**src/rtl/serial_pattern_tx.sv**
```systemverilog
// serial_pattern_tx: framed serial transmitter for the "1-then-0" pattern line.
//
// Accepts a DATA_W-bit word through a valid/ready handshake and sends one frame
// on Out1, one bit per CLK:
//   preamble 1,0 | payload MSB-first | optional even-parity bit | stop bit 1
// A word accepted during the stop cycle starts the next frame with no idle gap.
//
// Build option:
//   SERIAL_PATTERN_TX_PARITY_EN  defined   -> PAR state between DATA and STOP
//                                undefined -> DATA goes straight to STOP
//
// Ports:
//   CLK       in   clock, rising edge
//   RST       in   asynchronous reset, active low
//   In_Valid  in   a word is offered on In_Data
//   In_Data   in   payload word, sampled on the acceptance edge only
//   In_Ready  out  word can be accepted this cycle (IDLE or STOP)
//   Out1      out  registered serial line, idle level 0
//   Busy      out  a frame is in progress
//   Done      out  high during the stop-bit cycle
module serial_pattern_tx #(
  parameter int unsigned DATA_W = 8
) (
  input  logic              CLK,
  input  logic              RST,
  input  logic              In_Valid,
  input  logic [DATA_W-1:0] In_Data,
  output logic              In_Ready,
  output logic              Out1,
  output logic              Busy,
  output logic              Done
);

  localparam int unsigned CntW = (DATA_W > 1) ? $clog2(DATA_W) : 1;

  typedef enum logic [2:0] {
    StIdle = 3'd0,
    StPre1 = 3'd1,
    StPre0 = 3'd2,
    StData = 3'd3,
    StPar  = 3'd4,
    StStop = 3'd5
  } state_e;

  state_e            state_q, state_d;
  logic [DATA_W-1:0] shift_q, shift_d;
  logic [CntW-1:0]   cnt_q, cnt_d;
  logic              out_q, out_d;
  logic              accept;
`ifdef SERIAL_PATTERN_TX_PARITY_EN
  logic              par_q, par_d;
`endif

  assign In_Ready = (state_q == StIdle) || (state_q == StStop);
  assign accept   = In_Valid && In_Ready;
  assign Busy     = (state_q != StIdle);
  assign Done     = (state_q == StStop);
  assign Out1     = out_q;

  always_comb begin
    state_d = state_q;
    shift_d = shift_q;
    cnt_d   = cnt_q;
`ifdef SERIAL_PATTERN_TX_PARITY_EN
    par_d   = par_q;
`endif

    case (state_q)
      StIdle: state_d = StIdle;
      StPre1: state_d = StPre0;
      StPre0: state_d = StData;
      StData: begin
        shift_d = shift_q << 1;
        if (cnt_q == '0) begin
`ifdef SERIAL_PATTERN_TX_PARITY_EN
          state_d = StPar;
`else
          state_d = StStop;
`endif
        end else begin
          cnt_d = cnt_q - CntW'(1);
        end
      end
`ifdef SERIAL_PATTERN_TX_PARITY_EN
      StPar:  state_d = StStop;
`endif
      StStop: state_d = StIdle;
      default: state_d = StIdle;
    endcase

    // Acceptance is only possible in IDLE or STOP and always starts a new frame.
    if (accept) begin
      shift_d = In_Data;
      cnt_d   = CntW'(DATA_W - 1);
      state_d = StPre1;
`ifdef SERIAL_PATTERN_TX_PARITY_EN
      par_d   = ^In_Data;
`endif
    end
  end

  // Out1 is registered, so its next value is decoded from the next state.
  always_comb begin
    out_d = 1'b0;
    case (state_d)
      StPre1: out_d = 1'b1;
      StPre0: out_d = 1'b0;
      StData: out_d = shift_d[DATA_W-1];
`ifdef SERIAL_PATTERN_TX_PARITY_EN
      StPar:  out_d = par_d;
`endif
      StStop: out_d = 1'b1;
      default: out_d = 1'b0;
    endcase
  end

  always_ff @(posedge CLK or negedge RST) begin
    if (!RST) begin
      state_q <= StIdle;
      shift_q <= '0;
      cnt_q   <= '0;
      out_q   <= 1'b0;
`ifdef SERIAL_PATTERN_TX_PARITY_EN
      par_q   <= 1'b0;
`endif
    end else begin
      state_q <= state_d;
      shift_q <= shift_d;
      cnt_q   <= cnt_d;
      out_q   <= out_d;
`ifdef SERIAL_PATTERN_TX_PARITY_EN
      par_q   <= par_d;
`endif
    end
  end

endmodule

```
**config.mk**
```make
export PLATFORM = asap7
export DESIGN_NAME = serial_pattern_tx
export DESIGN_NICKNAME = d
export VERILOG_FILES = /design/src/rtl/serial_pattern_tx.sv
export SDC_FILE = /design/constraint.sdc
export NUM_CORES = 1
export LEC_CHECK = 0
export BUFFER_PORTS_ARGS = -buffer_cell BUFx2_ASAP7_75t_R
export CAP_MARGIN = 10
export CORE_ASPECT_RATIO = 0.9
export CORE_UTILIZATION = 46
export CORNER = WC
export CTS_CLUSTER_SIZE = 14
export DETAILED_ROUTE_END_ITERATION = 6
export PLACE_DENSITY_LB_ADDON = 0.1
export SLEW_MARGIN = 20
export SYNTH_ARGS = -nofsm -noshare
export SYNTH_HDL_FRONTEND = slang
export SYNTH_SLANG_ARGS = --single-unit
```
**constraint.sdc**
```tcl
# times in ps, capacitances in fF
create_clock -name CLK -period 695 [get_ports CLK]
set_input_delay 0 -clock CLK [delete_from_list [all_inputs] [get_ports CLK]]
set_output_delay 0 -clock CLK [all_outputs]
set_load 0.5 [all_outputs]
```
; ---- Word-level counts from Yosys, hierarchy flattened
; Cells that the tools add are included.
[word_totals]
reg_bits = 15
latch_bits = 0
ram_bits = 0
mem_bits_ro = 0
in_bits = 11
elab_cells = 31
n_memories = 0
[op_classes]
addsub = 1
multipliers = 0
div_mod_pow = 0
n_lt_le_gt_ge = 0
n_eq_ne = 8
shift = 0
n_mux = 9
n_bitwise = 0
reduce_logical = 8
[ops]
columns = operator, count
row1 = $mux W8, 2
row2 = $mux W3, 5
row3 = $eq A3 B2 Y1 const B, 3
row4 = $pmux W3 S3, 1
row5 = $eq A3 B1 Y1 const B, 2
row6 = $eq A3 B3 Y1 const B, 2
row7 = $logic_not A3 Y1, 2
row8 = $reduce_bool A3 Y1, 1
row9 = $sub A3 B1 Y3 const B, 1
row10 = $ne A2 B2 Y1 const B, 1
row11 = $pmux W1 S2, 1
row12 = $reduce_and A2 Y1, 1
row13 = $reduce_bool A2 Y1, 1
row14 = $reduce_or A2 Y1, 1
row15 = $logic_and A1 B1 Y1, 1
row16 = $logic_or A1 B1 Y1, 1

; ---- Depth between registers and ports, before layout
; Gate-level depths: netlist (run 1).
[logic_depth]
depth_word = 7
mapped_depth = 5

; ---- Worst setup path before layout (run 1)
; No wires, ideal clock.
[synth_path]
path_type = register to register
from = register state_q[0]
to = register shift_q[5]
setup_time_ps = 34.2
arrival_ps = 321.4
slack_ps = 339.4
stages_incl_launch_ff = 6
cell_sequence = DFFASRHQNx1 AND2x2 OA211x2 BUFx6f NOR2x1 AO21x2
[synth_via]
elab_chain_cells = 4
word_cells_on_any_way = 7
cone_classes = 2 x eq/ne / 1 x mux / 4 x reduce/logical
[synth_rtl]
columns = element, line
row1 = "start, declared", 45  ; state_e state_q, state_d;
row2 = "start signal, assigned", 119  ; state_q <= StIdle;
row3 = "start signal, assigned", 127  ; state_q <= state_d;
row4 = $eq A3 B3 Y1 or $logic_not A3 Y1 (tied branches), 54  ; assign In_Ready = (state_q == StIdle) || (state_q == StStop);
row5 = $logic_or A1 B1 Y1, 54
row6 = $logic_and A1 B1 Y1, 55  ; assign accept = In_Valid && In_Ready;
row7 = $mux W8 or $reduce_bool A2 Y1 (tied branches), n/a
row8 = "end signal, assigned", 128  ; shift_q <= shift_d;
row9 = "end, declared", 46  ; logic [DATA_W-1:0] shift_q, shift_d;
; Several ways; a longest one is shown, not always the timed one.
; A chain may end at the register's enable or synchronous reset.

; ---- Worst setup path in the final report (run 1)
; Same ends and word-level chain as after synthesis.

==> summary.txt, run 1 <==
Timing
  • Worst Skew: 4.47 ps
  • Worst-Margin Slew: roughly 110 ps
  • Post-route clock period utilization: between 50 and 60%
  • Final slew viol count: 0
  • Final hold vios: 0
  • Final min period: between 300 and 400 ps
  • Setup-failing EPs final: 0
  • Max_slew headroom: 65.3%
  • Worst Slack Setup Final: 300 ps
  • Worst-case hold slack: 6.65 ps
  • Fmax achieved: 2.53 GHz
  • RSZ-0062 raised after global routing: false
  • Setup TNS: 0 ps

Critical path
  • Worst-path maximum fanout: 11
  • CP Launch Type: register
  • Crit path DAT: approximately 450 ps
  • WP data required: 755 ps
  • Worst Setup End Kind: register
  • R2r worst-path depth: 4
  • Critical path type: register to register
  • Worst reg-to-reg setup slack: 300 ps

Layout
  • Share of cells above drive strength 1: between 30% and 40%
  • Non-Filler Cell Area, Final: roughly 15 µm²
  • Nets: about 130
  • Layout filler cell count: 129
  • Area Growth Syn to Fin: 32.2%
  • ANT cells: 0

CTS
  • Clock buffer count from CTS: 3
  • Clock root buffer: BUFx2
  • Post-CTS setup buffers: 0
  • Post-CTS sizing: 0
  • Clock slew at reported path FFs: approximately 41 ps
  • Clock Latency Late Sink: between 60 and 70 ps
  • CTS tree: built
  • CTS Sinks: 15
  • H-tree depth: 1
  • Hold-fix buffer count after cts: 13
  • Clock Path Buffers: 2

Yosys
  • Seq cells post-synth: 15
  • Synth cell types: 23
  • Post-synthesis xor/xnor area fraction: 0%
  • Yosys Warn Count: 1
  • Adder-cell share of the synthesized area: 0%
  • Register area share after synthesis: 51.0%
  • Cell Area, Synth: between 10 and 15 µm²
  • Complex-gate fraction of the synthesized area: 22.4%
  • Avg Cell Area, Syn: between 0.1 and 0.15 µm²
  • Cells after Synth: 77
  • Largest family of logic cells by synthesized area: compound AO/OA/AOI/OAI gates
  • Simple-Gate Fraction of Synth Area: 17.9%

Die
  • Starting density of the core: around half
  • DIE AREA: ~48 µm²
  • Core area: 22.2 µm²
  • Die Y: 6.67 µm
  • Ports: 15
  • Die width: just over 7 µm
  • Core Rows: 16

Placed design
  • IO Port Bufs: 14
  • DP Worst Slack: 310 ps
  • Final GP Congestion: approximately 0.47
  • DP Area: 13.5 µm²
  • Hpwl dp: between 100 and 150 µm

Worst hold path
  • Min-Delay Path Class: primary input to async pin

Global route
  • Largest net degree at the start of global routing: 16
  • GRT Total Usage: roughly 5.8%
  • Vias in the first global route: just over 800
  • First-pass GRT wire length: approximately 330 µm
  • Grt total ovfl: 0

Detailed routing
  • WL/cell: between 1 and 1.5 µm
  • Drt drc: 0
  • Initial drt markers: 32
  • Remaining antenna violation count: 0
  • Vias/cell: 5.70
  • DR vias: about 870
  • Pre-antenna DRT Iters: 2
  • WL final: around 200 µm

Pwr
  • Lkg Pwr: around 130 nW
  • Power per cell area: 6950 nW/µm²
  • Maximum VDD drop: roughly 3400 µV
  • PnR Total Power: between 0.0001 and 0.00015 W

Flow run
  • Max-cap viol count: 0

Status
  • Status: finished, final reports clean
[synthesized netlist by cell type, drive strengths merged]
master     instances  area (µm²)
AO21               9       0.802
AOI211             1       0.175
AND2               3       0.262
NAND2              3       0.262
OA21               1       0.102
AOI21              2       0.233
AND5               2       0.408
AND4               1       0.102
AND3               4       0.350
NOR2               2       0.175
DFFASRHQN         15        5.69
OA211              2       0.233
OR2                2       0.175
INV               16       0.700
OR3                3       0.262
BUF                2       0.219
AO32               6       0.700
AO22               1       0.131
OAI21              1       0.117
TIEHI              1      0.0437
[cell families after synthesis]
family | Yosys count
AOI/OAI and AO/OA | 23
buffers and inverters | 18
other | 1
and+or+nand+nor | 20
DFF | 15
[metal layers]
layer  global-route usage, %  vias up  wire, µm
M3                      10.4       54        90
M6                         0        0         0
M4                      2.38       12        26
M7                         0        -         0
M1                         -      336         -
M2                      12.3      464        70
M5                      3.59        0        11
[layout by cell type, fill, tap and decap left out]
cell type | Yosys | layout
BUFx2 | 1 | 31
OAI21x1 | 1 | 1
NOR2x1 | 2 | 2
OA21x2 | 1 | 1
DFFASRHQNx1 | 15 | 15
AND5x2 | 1 | 1
AO21x1 | 8 | 8
OR2x2 | 2 | 2
AOI21x1 | 2 | 2
AO21x2 | 1 | 1
AO32x1 | 6 | 6
AND2x2 | 3 | 3
NAND2x1 | 3 | 3
AOI211x1 | 1 | 1
AND4x1 | 1 | 1
INVx1 | 16 | 16
AND5x1 | 1 | 1
AND3x1 | 4 | 4
OR3x1 | 3 | 3
OA211x2 | 2 | 2
TIEHIx1 | 1 | 15
AO22x1 | 1 | 1
[per-stage QoR]
| step | instances | util, % |
|---|---|---|
| after global placement | 135 | 60.9 |
| after CTS | 152 | 66.4 |
| final | 152 | 66.4 |
| after floorplan | 91 | - |
| after detailed placement | 135 | 60.9 |
| after global routing | 152 | 66.4 |
[report_power, final]
| part | internal (W) | leakage [nW] | switching (W) |
|---|---|---|---|
| combinational | 0.0000267 | 87.8 | 0.0000240 |
| clock | 0.00000455 | 3.77 | 0.00000623 |
| sequential | 0.0000317 | 33.5 | 0.00000899 |
| total | 0.0000630 | 125 | 0.0000392 |
[layout make-up]
class | instances | area, µm² | share of cell area (%)
repair buffers | 27 | 1.97 | 13.4
tie cells | 15 | 0.656 | 4.46
multi-input cells | 43 | 4.49 | 30.5
well taps | 32 | 0.933 | 6.34
flip-flops and latches | 15 | 5.69 | 38.6
inverters | 16 | 0.700 | 4.75
clock buffers | 4 | 0.292 | 1.98
[worst max-delay path, stage by stage (launching register included)]
cell	delay, ps
DFFASRHQNx1	126
INVx1	74
AND3x1	86
NOR2x1	55
AO21x2	49
[registers in the layout, summed over array words and instances, names as in the netlist]
| name | count |
|---|---|
| state_q | 3 |
| cnt_q | 3 |
| shift_q | 8 |
| Out1 | 1 |
[worst paths after layout]
path | start | end
worst max-delay path | state_q[0] | shift_q[5]
worst min-delay path | RST | shift_q[4]
worst max register to register | state_q[0] | shift_q[5]
worst min register to register | shift_q[1] | shift_q[1]
max in group asynchronous | RST | shift_q[1]
min in group CLK | In_Data[2] | shift_q[2]
No activity file was read; power rests on OpenSTA's default activity.
==> inputs of run 2 (changes only) <==
Clock period 695 ps to 375 ps, I/O delays scaled along.
==> summary.txt, run 2 (synthesis results as in run 1) <==
Die
  • Die width: 7.19 µm (unchanged)
  • Core Rows: 16 (unchanged)
  • Ports: 15 (unchanged)
  • Die Y: 6.67 µm (unchanged)
  • Starting density of the core: 50.3% (unchanged)
  • DIE AREA: 47.9 µm² (unchanged)
  • Core area: 22.2 µm² (unchanged)

Placed design
  • Hpwl dp: 154 µm (+8.4%)
  • IO Port Bufs: 14 (unchanged)
  • Placed cells: 139 (+3.0%)
  • Final GP Congestion: 0.494 (+5.6%)
  • DP Worst Slack: 14.0 ps (-296 ps)

CTS
  • Clock Latency Late Sink: 66 ps (+3 ps)
  • Clock buffer count from CTS: 3 (unchanged)
  • CTS Sinks: 15 (unchanged)
  • Clock slew at reported path FFs: 50 ps (+9 ps)
  • Clock Path Buffers: 2 (unchanged)
  • Post-CTS setup buffers: 0 (unchanged)
  • H-tree depth: 1 (unchanged)
  • CTS tree: built
  • Clock root buffer: BUFx2

Critical path
  • R2R Path End: shift_q[5]
  • CP Launch Type: register
  • Slowest stage cell on the critical path: DFFASRHQNx1
  • Worst reg-to-reg setup slack: 9 ps (-290 ps)
  • Critical path type: register to register
  • Crit path DAT: 407 ps (-48 ps)
  • Worst-path cell chain: AND2x2 -> OA211x2 -> NOR2x1 -> AO21x2
  • WP data required: 416 ps (-338 ps)
  • Critical Path Max Stage Delay: 120 ps (-5 ps)
  • Worst Setup End Kind: register
  • Worst R2R Start: state_q[0]
  • R2r worst-path depth: 4 (unchanged)
  • Worst-path maximum fanout: 15 (+4)

Pwr
  • Internal Power: 0.000120 W (+90%)
  • Logic pwr share: 51.6% (+2.0 points)
  • Maximum VDD drop: 5350 µV (+59%)
  • Power per cell area: 13,000 nW/µm² (+87%)
  • Net switching power: 0.0000756 W (+93%)
  • Sw Share: 38.7% (+0.41 points)
  • Lkg Pwr: 130 nW (+3.9%)
  • Clock Power Share: 10.5% (about the same)
  • Sequential Power Share: 37.9% (-1.9 points)

Layout
  • Largest registers: shift_q x8, cnt_q x3, state_q x3
  • Share of cells above drive strength 1: 36.3% (+2.1 points)
  • Area Growth Syn to Fin: 34.9%
  • Commonest cells after routing, fill and taps aside: BUFx2 (34), INVx1 (16), DFFASRHQNx1 (15), TIEHIx1 (15), AO21x1 (8)
  • Layout filler cell count: 115 (-11%)
  • Fin cells: 156 (+2.6%)
  • ANT cells: 0 (unchanged)
  • Commonest non-fill, non-tap cell in the layout: BUFx2
  • Nets: 136 (+3.0%)
  • Max reg flops: 8 (unchanged)
  • Register with the most flip-flops: shift_q

Timing
  • Final slew viol count: 0 (unchanged)
  • Final min period: 366 ps (-29.6 ps)
  • Worst Skew: 8.46 ps (+3.99 ps)
  • Worst-Margin Slew: 99.4 ps (-11.6 ps)
  • Final hold vios: 0 (unchanged)
  • RSZ-0062 raised after global routing: false
  • Max_slew headroom: 68.9% (+3.6 points)
  • Setup-failing EPs final: 0 (unchanged)
  • Worst-case hold slack: 1.04 ps (-5.61 ps)
  • Fmax achieved: 2.73 GHz (+8.1%)
  • Worst Slack Setup Final: 9.36 ps (-290 ps)
  • Setup TNS: 0 ps (unchanged)
  • Post-route clock period utilization: 97.5% (+41 points)

Detailed routing
  • DR vias: 841 (-2.9%)
  • WL final: 203 µm (+2.5%)
  • Remaining antenna violation count: 0 (unchanged)
  • Drt drc: 0 (unchanged)
  • Vias/cell: 5.39 (-5.4%)
  • Pre-antenna DRT Iters: 3 (+1)
  • WL/cell: 1.30 µm (-0.10%)
  • Initial drt markers: 26 (-19%)

Global route
  • Vias in the first global route: 808 (-1.5%)
  • GRT Total Usage: 5.54% (-0.22 points)
  • First-pass GRT wire length: 339 µm (+1.5%)
  • Grt total ovfl: 0 (unchanged)
  • Largest net degree at the start of global routing: 16 (unchanged)

Status
  • Status: finished, final reports clean

Flow run
  • Max-cap viol count: 0 (unchanged)

Worst hold path
  • Min-Delay Path Class: primary input to async pin
## run 2: through the flow
step	instance area (µm²)	power (W)	utilization, %
4_1_cts	15.0	0.000196	67.8
3_5_place_dp	13.8	0.000174	62.2
5_1_grt	15.0	0.000203	67.8
6_report	15.0	0.000195	67.8
2_1_floorplan	11.8	0.000155	-
3_3_place_gp	13.8	0.000172	62.2
## run 2: layout make-up
cell class,count,area [µm²],area share (%)
tie cells,15,0.656,4.36
inverters,16,0.700,4.66
flip-flops and latches,15,5.69,37.8
clock inverters,1,0.0875,0.582
clock buffers,3,0.219,1.45
multi-input cells,43,4.49,29.9
repair buffers,31,2.26,15.0
well taps,32,0.933,6.21
## run 2: per-layer routing
layer,track usage [%],share of wire (%),wire length [µm]
M5,1.57,3.0,6
M3,11.5,53,107
M7,0,0,0
M6,0,0,0
M4,1.76,8.4,17
M2,12.2,36,73
## run 2: critical path: cells and delay by family (launching register included)
kind | cells | cell delay [ps]
simple gates | 2 | 98
flops | 1 | 120
compound gates | 2 | 123
## run 2: worst max-delay path by stage
| stage | start | to | slack [ps] | cells past startpoint |
|---|---|---|---|---|
| 6_report | state_q[0] | shift_q[5] | 9 | 4 |
| 5_1_grt | state_q[0] | shift_q[5] | 0.9 | 4 |
| 4_1_cts | state_q[0] | shift_q[5] | 11 | 4 |
| 3_5_place_dp | state_q[0] | shift_q[5] | 14 | 4 |
| 3_3_place_gp | state_q[0] | shift_q[5] | 18 | 4 |
| 2_1_floorplan | state_q[0] | shift_q[5] | 19 | 5 |
## run 2: timing repair
item / 4_1_cts / 5_1_grt
resized for setup: 0 / 0
hold endpoints to repair: 23 / 0
hold buffers: 13 / 0
## run 2: power groups by stage
stage | logic (W) | clock network [W] | registers, W
floorplan | 0.0000804 | 0 | 0.0000745
global placement | 0.0000973 | 0 | 0.0000745
detailed placement | 0.0000986 | 0 | 0.0000751
CTS | 0.000101 | 0.0000208 | 0.0000740
global route | 0.000106 | 0.0000219 | 0.0000752
finish | 0.000101 | 0.0000205 | 0.0000741
==> inputs of run 3 (changes only) <==
Settings changed: RECOVER_POWER from default to 100.
==> summary.txt, run 3 (synthesis results as in run 1) <==
Die
  • Die Y: 6.67 µm (unchanged)
  • Die width: 7.19 µm (unchanged)
  • Ports: 15 (unchanged)
  • Starting density of the core: 50.3% (unchanged)
  • DIE AREA: 47.9 µm² (unchanged)
  • Core area: 22.2 µm² (unchanged)
  • Core Rows: 16 (unchanged)

Timing
  • Final slew viol count: 0 (unchanged)
  • Worst Slack Setup Final: 9.28 ps (-0.0792 ps)
  • Setup-failing EPs final: 0 (unchanged)
  • Setup TNS: 0 ps (unchanged)
  • RSZ-0062 raised after global routing: false
  • Final min period: 366 ps (+0.0792 ps)
  • Fmax achieved: 2.73 GHz (about the same)
  • Post-route clock period utilization: 97.5% (about the same)
  • Final hold vios: 0 (unchanged)
  • Worst-Margin Slew: 99.7 ps (+0.259 ps)
  • Worst Skew: 8.45 ps (-0.0161 ps)
  • Max_slew headroom: 68.8% (-0.081 points)

Global route
  • Largest net degree at the start of global routing: 16 (unchanged)
  • Vias in the first global route: 808 (unchanged)
  • GRT Total Usage: 5.54% (unchanged)
  • Grt total ovfl: 0 (unchanged)
  • First-pass GRT wire length: 339 µm (unchanged)

Status
  • Status: finished, final reports clean

CTS
  • Clock Latency Late Sink: 66 ps (about the same)
  • Clock slew at reported path FFs: 50 ps (about the same)
  • Post-CTS sizing: 0 (unchanged)
  • CTS Sinks: 15 (unchanged)
  • H-tree depth: 1 (unchanged)
  • Clock Path Buffers: 2 (unchanged)
  • Clock buffer count from CTS: 3 (unchanged)
  • CTS tree: built
  • Clock root buffer: BUFx2

Placed design
  • DP Worst Slack: 14.0 ps (unchanged)
  • IO Port Bufs: 14 (unchanged)
  • Hpwl dp: 154 µm (unchanged)
  • Final GP Congestion: 0.494 (unchanged)
  • Placed cells: 139 (unchanged)

Critical path
  • Critical path type: register to register
  • Worst-path maximum fanout: 15 (unchanged)
  • Critical Path Max Stage Delay: 120 ps (about the same)
  • Worst Setup End Kind: register
  • Worst-path cell chain: AND2x2 -> OA211x2 -> NOR2x1 -> AO21x2
  • Crit path DAT: 407 ps (about the same)
  • Cell family contributing the most delay on the critical path: compound AO/OA/AOI/OAI gates
  • WP data required: 416 ps (about the same)
  • CP Launch Type: register
  • CP bufs+invs: 0 (unchanged)
  • Slowest stage cell on the critical path: DFFASRHQNx1

Pwr
  • Maximum VDD drop: 5320 µV (-0.54%)
  • Lkg Pwr: 129 nW (-0.75%)
  • Power per cell area: 13,000 nW/µm² (+0.16%)

Layout
  • Area of the multi-input gates: 4.32 µm² (-3.9%)
  • Max reg flops: 8 (unchanged)
  • Share of cells above drive strength 1: 35.5% (-0.81 points)
  • Area Growth Syn to Fin: 33.4%
  • Commonest cells after routing, fill and taps aside: BUFx2 (34), INVx1 (16), DFFASRHQNx1 (15), TIEHIx1 (15), AO21x1 (8)
  • Commonest non-fill, non-tap cell in the layout: BUFx2
  • Layout filler cell count: 117 (+1.7%)
  • ANT cells: 0 (unchanged)
  • Largest registers: shift_q x8, cnt_q x3, state_q x3
  • Nets: 136 (unchanged)
  • Register with the most flip-flops: shift_q
  • Fin cells: 156 (unchanged)
  • Register Area: 5.69 µm² (unchanged)

Detailed routing
  • DR vias: 842 (+0.12%)
  • M2 wire length: 72 µm (-1.4%)
  • WL/cell: 1.29 µm (-0.49%)
  • M4 Wirelength: 17 µm (unchanged)
  • Initial drt markers: 39 (+50%)
  • Vias/cell: 5.40 (+0.12%)
  • Drt drc: 0 (unchanged)
  • Remaining antenna violation count: 0 (unchanged)
  • WL final: 202 µm (-0.49%)
  • M3 wire length: 106 µm (-0.93%)
  • Pre-antenna DRT Iters: 3 (unchanged)

Flow run
  • Max-cap viol count: 0 (unchanged)

Worst hold path
  • Min-Delay Path Class: primary input to async pin
==> run 3: cell types whose count changed in the layout (fill, tap and decap cells not counted) <==
cell,previous run,this run
AND5x2,1,0
AND5x1,1,2
==> run 3: worst reg2reg max path: cells and delay by family, from the launching register on <==
family	cells	stage delay (ps)
AO/OA/AOI/OAI	2	123
AND/OR/NAND/NOR	2	101
flip-flops	1	120
==> run 3: where the power goes <==
part / total (W) / internal, W / switching, W / leakage, nW
combinational: 0.0000994 / 0.0000524 / 0.0000470 / 91.3
sequential: 0.0000733 / 0.0000588 / 0.0000145 / 33.5
clock: 0.0000205 / 0.00000752 / 0.0000130 / 4.24
total: 0.000193 / 0.000119 / 0.0000745 / 129
==> run 3: area by class of cell <==
cell class                      count  area share (%)
Tie cell                           15            4.42
Multi-Input combinational cell     43            29.0
Clock inverter                      1           0.589
Timing Repair Buffer               31            15.2
Clock buffer                        3            1.47
Sequential cell                    15            38.3
Inverter                           16            4.71
Tap cell                           32            6.28
==> run 3: path summary, 6_finish.rpt <==
| kind | depth (start not counted) | start | end | slack [ps] |
|---|---|---|---|---|
| min in group CLK | 4 | In_Data[4] | shift_q[4] | 6 |
| hold / removal | 4 | RST | shift_q[0] | 1 |
| hold reg to reg | 1 | cnt_q[2] | cnt_q[2] | 100 |
| max in group asynchronous | 4 | RST | state_q[1] | 334 |
| setup / recovery | 4 | state_q[0] | shift_q[5] | 9 |
| setup reg to reg | 4 | state_q[0] | shift_q[5] | 9 |
==> run 3: timing repair <==
item                      CTS  global route
setup buffers               0             0
hold buffers               13             0
hold endpoints to repair   23             0
==> run 3: layer usage <==
metal  GRT usage (%)  share of wire, %
M3              11.5                52
M7                 0                 0
M4              1.76               8.4
M2              12.2                36
M6                 0                 0
M5              1.57               3.0
==> run 3: metrics by stage <==
step                      hold WS, ps  power [W]  cell area, µm²  util (%)
after floorplan                 -28.2   0.000155            11.8         -
after global placement           18.3   0.000172            13.8      62.2
after detailed placement         18.9   0.000174            13.8      62.2
after CTS                       0.974   0.000196            15.0      67.8
after global routing             2.72   0.000201            14.9      67.0
final                            1.12   0.000193            14.9      67.0
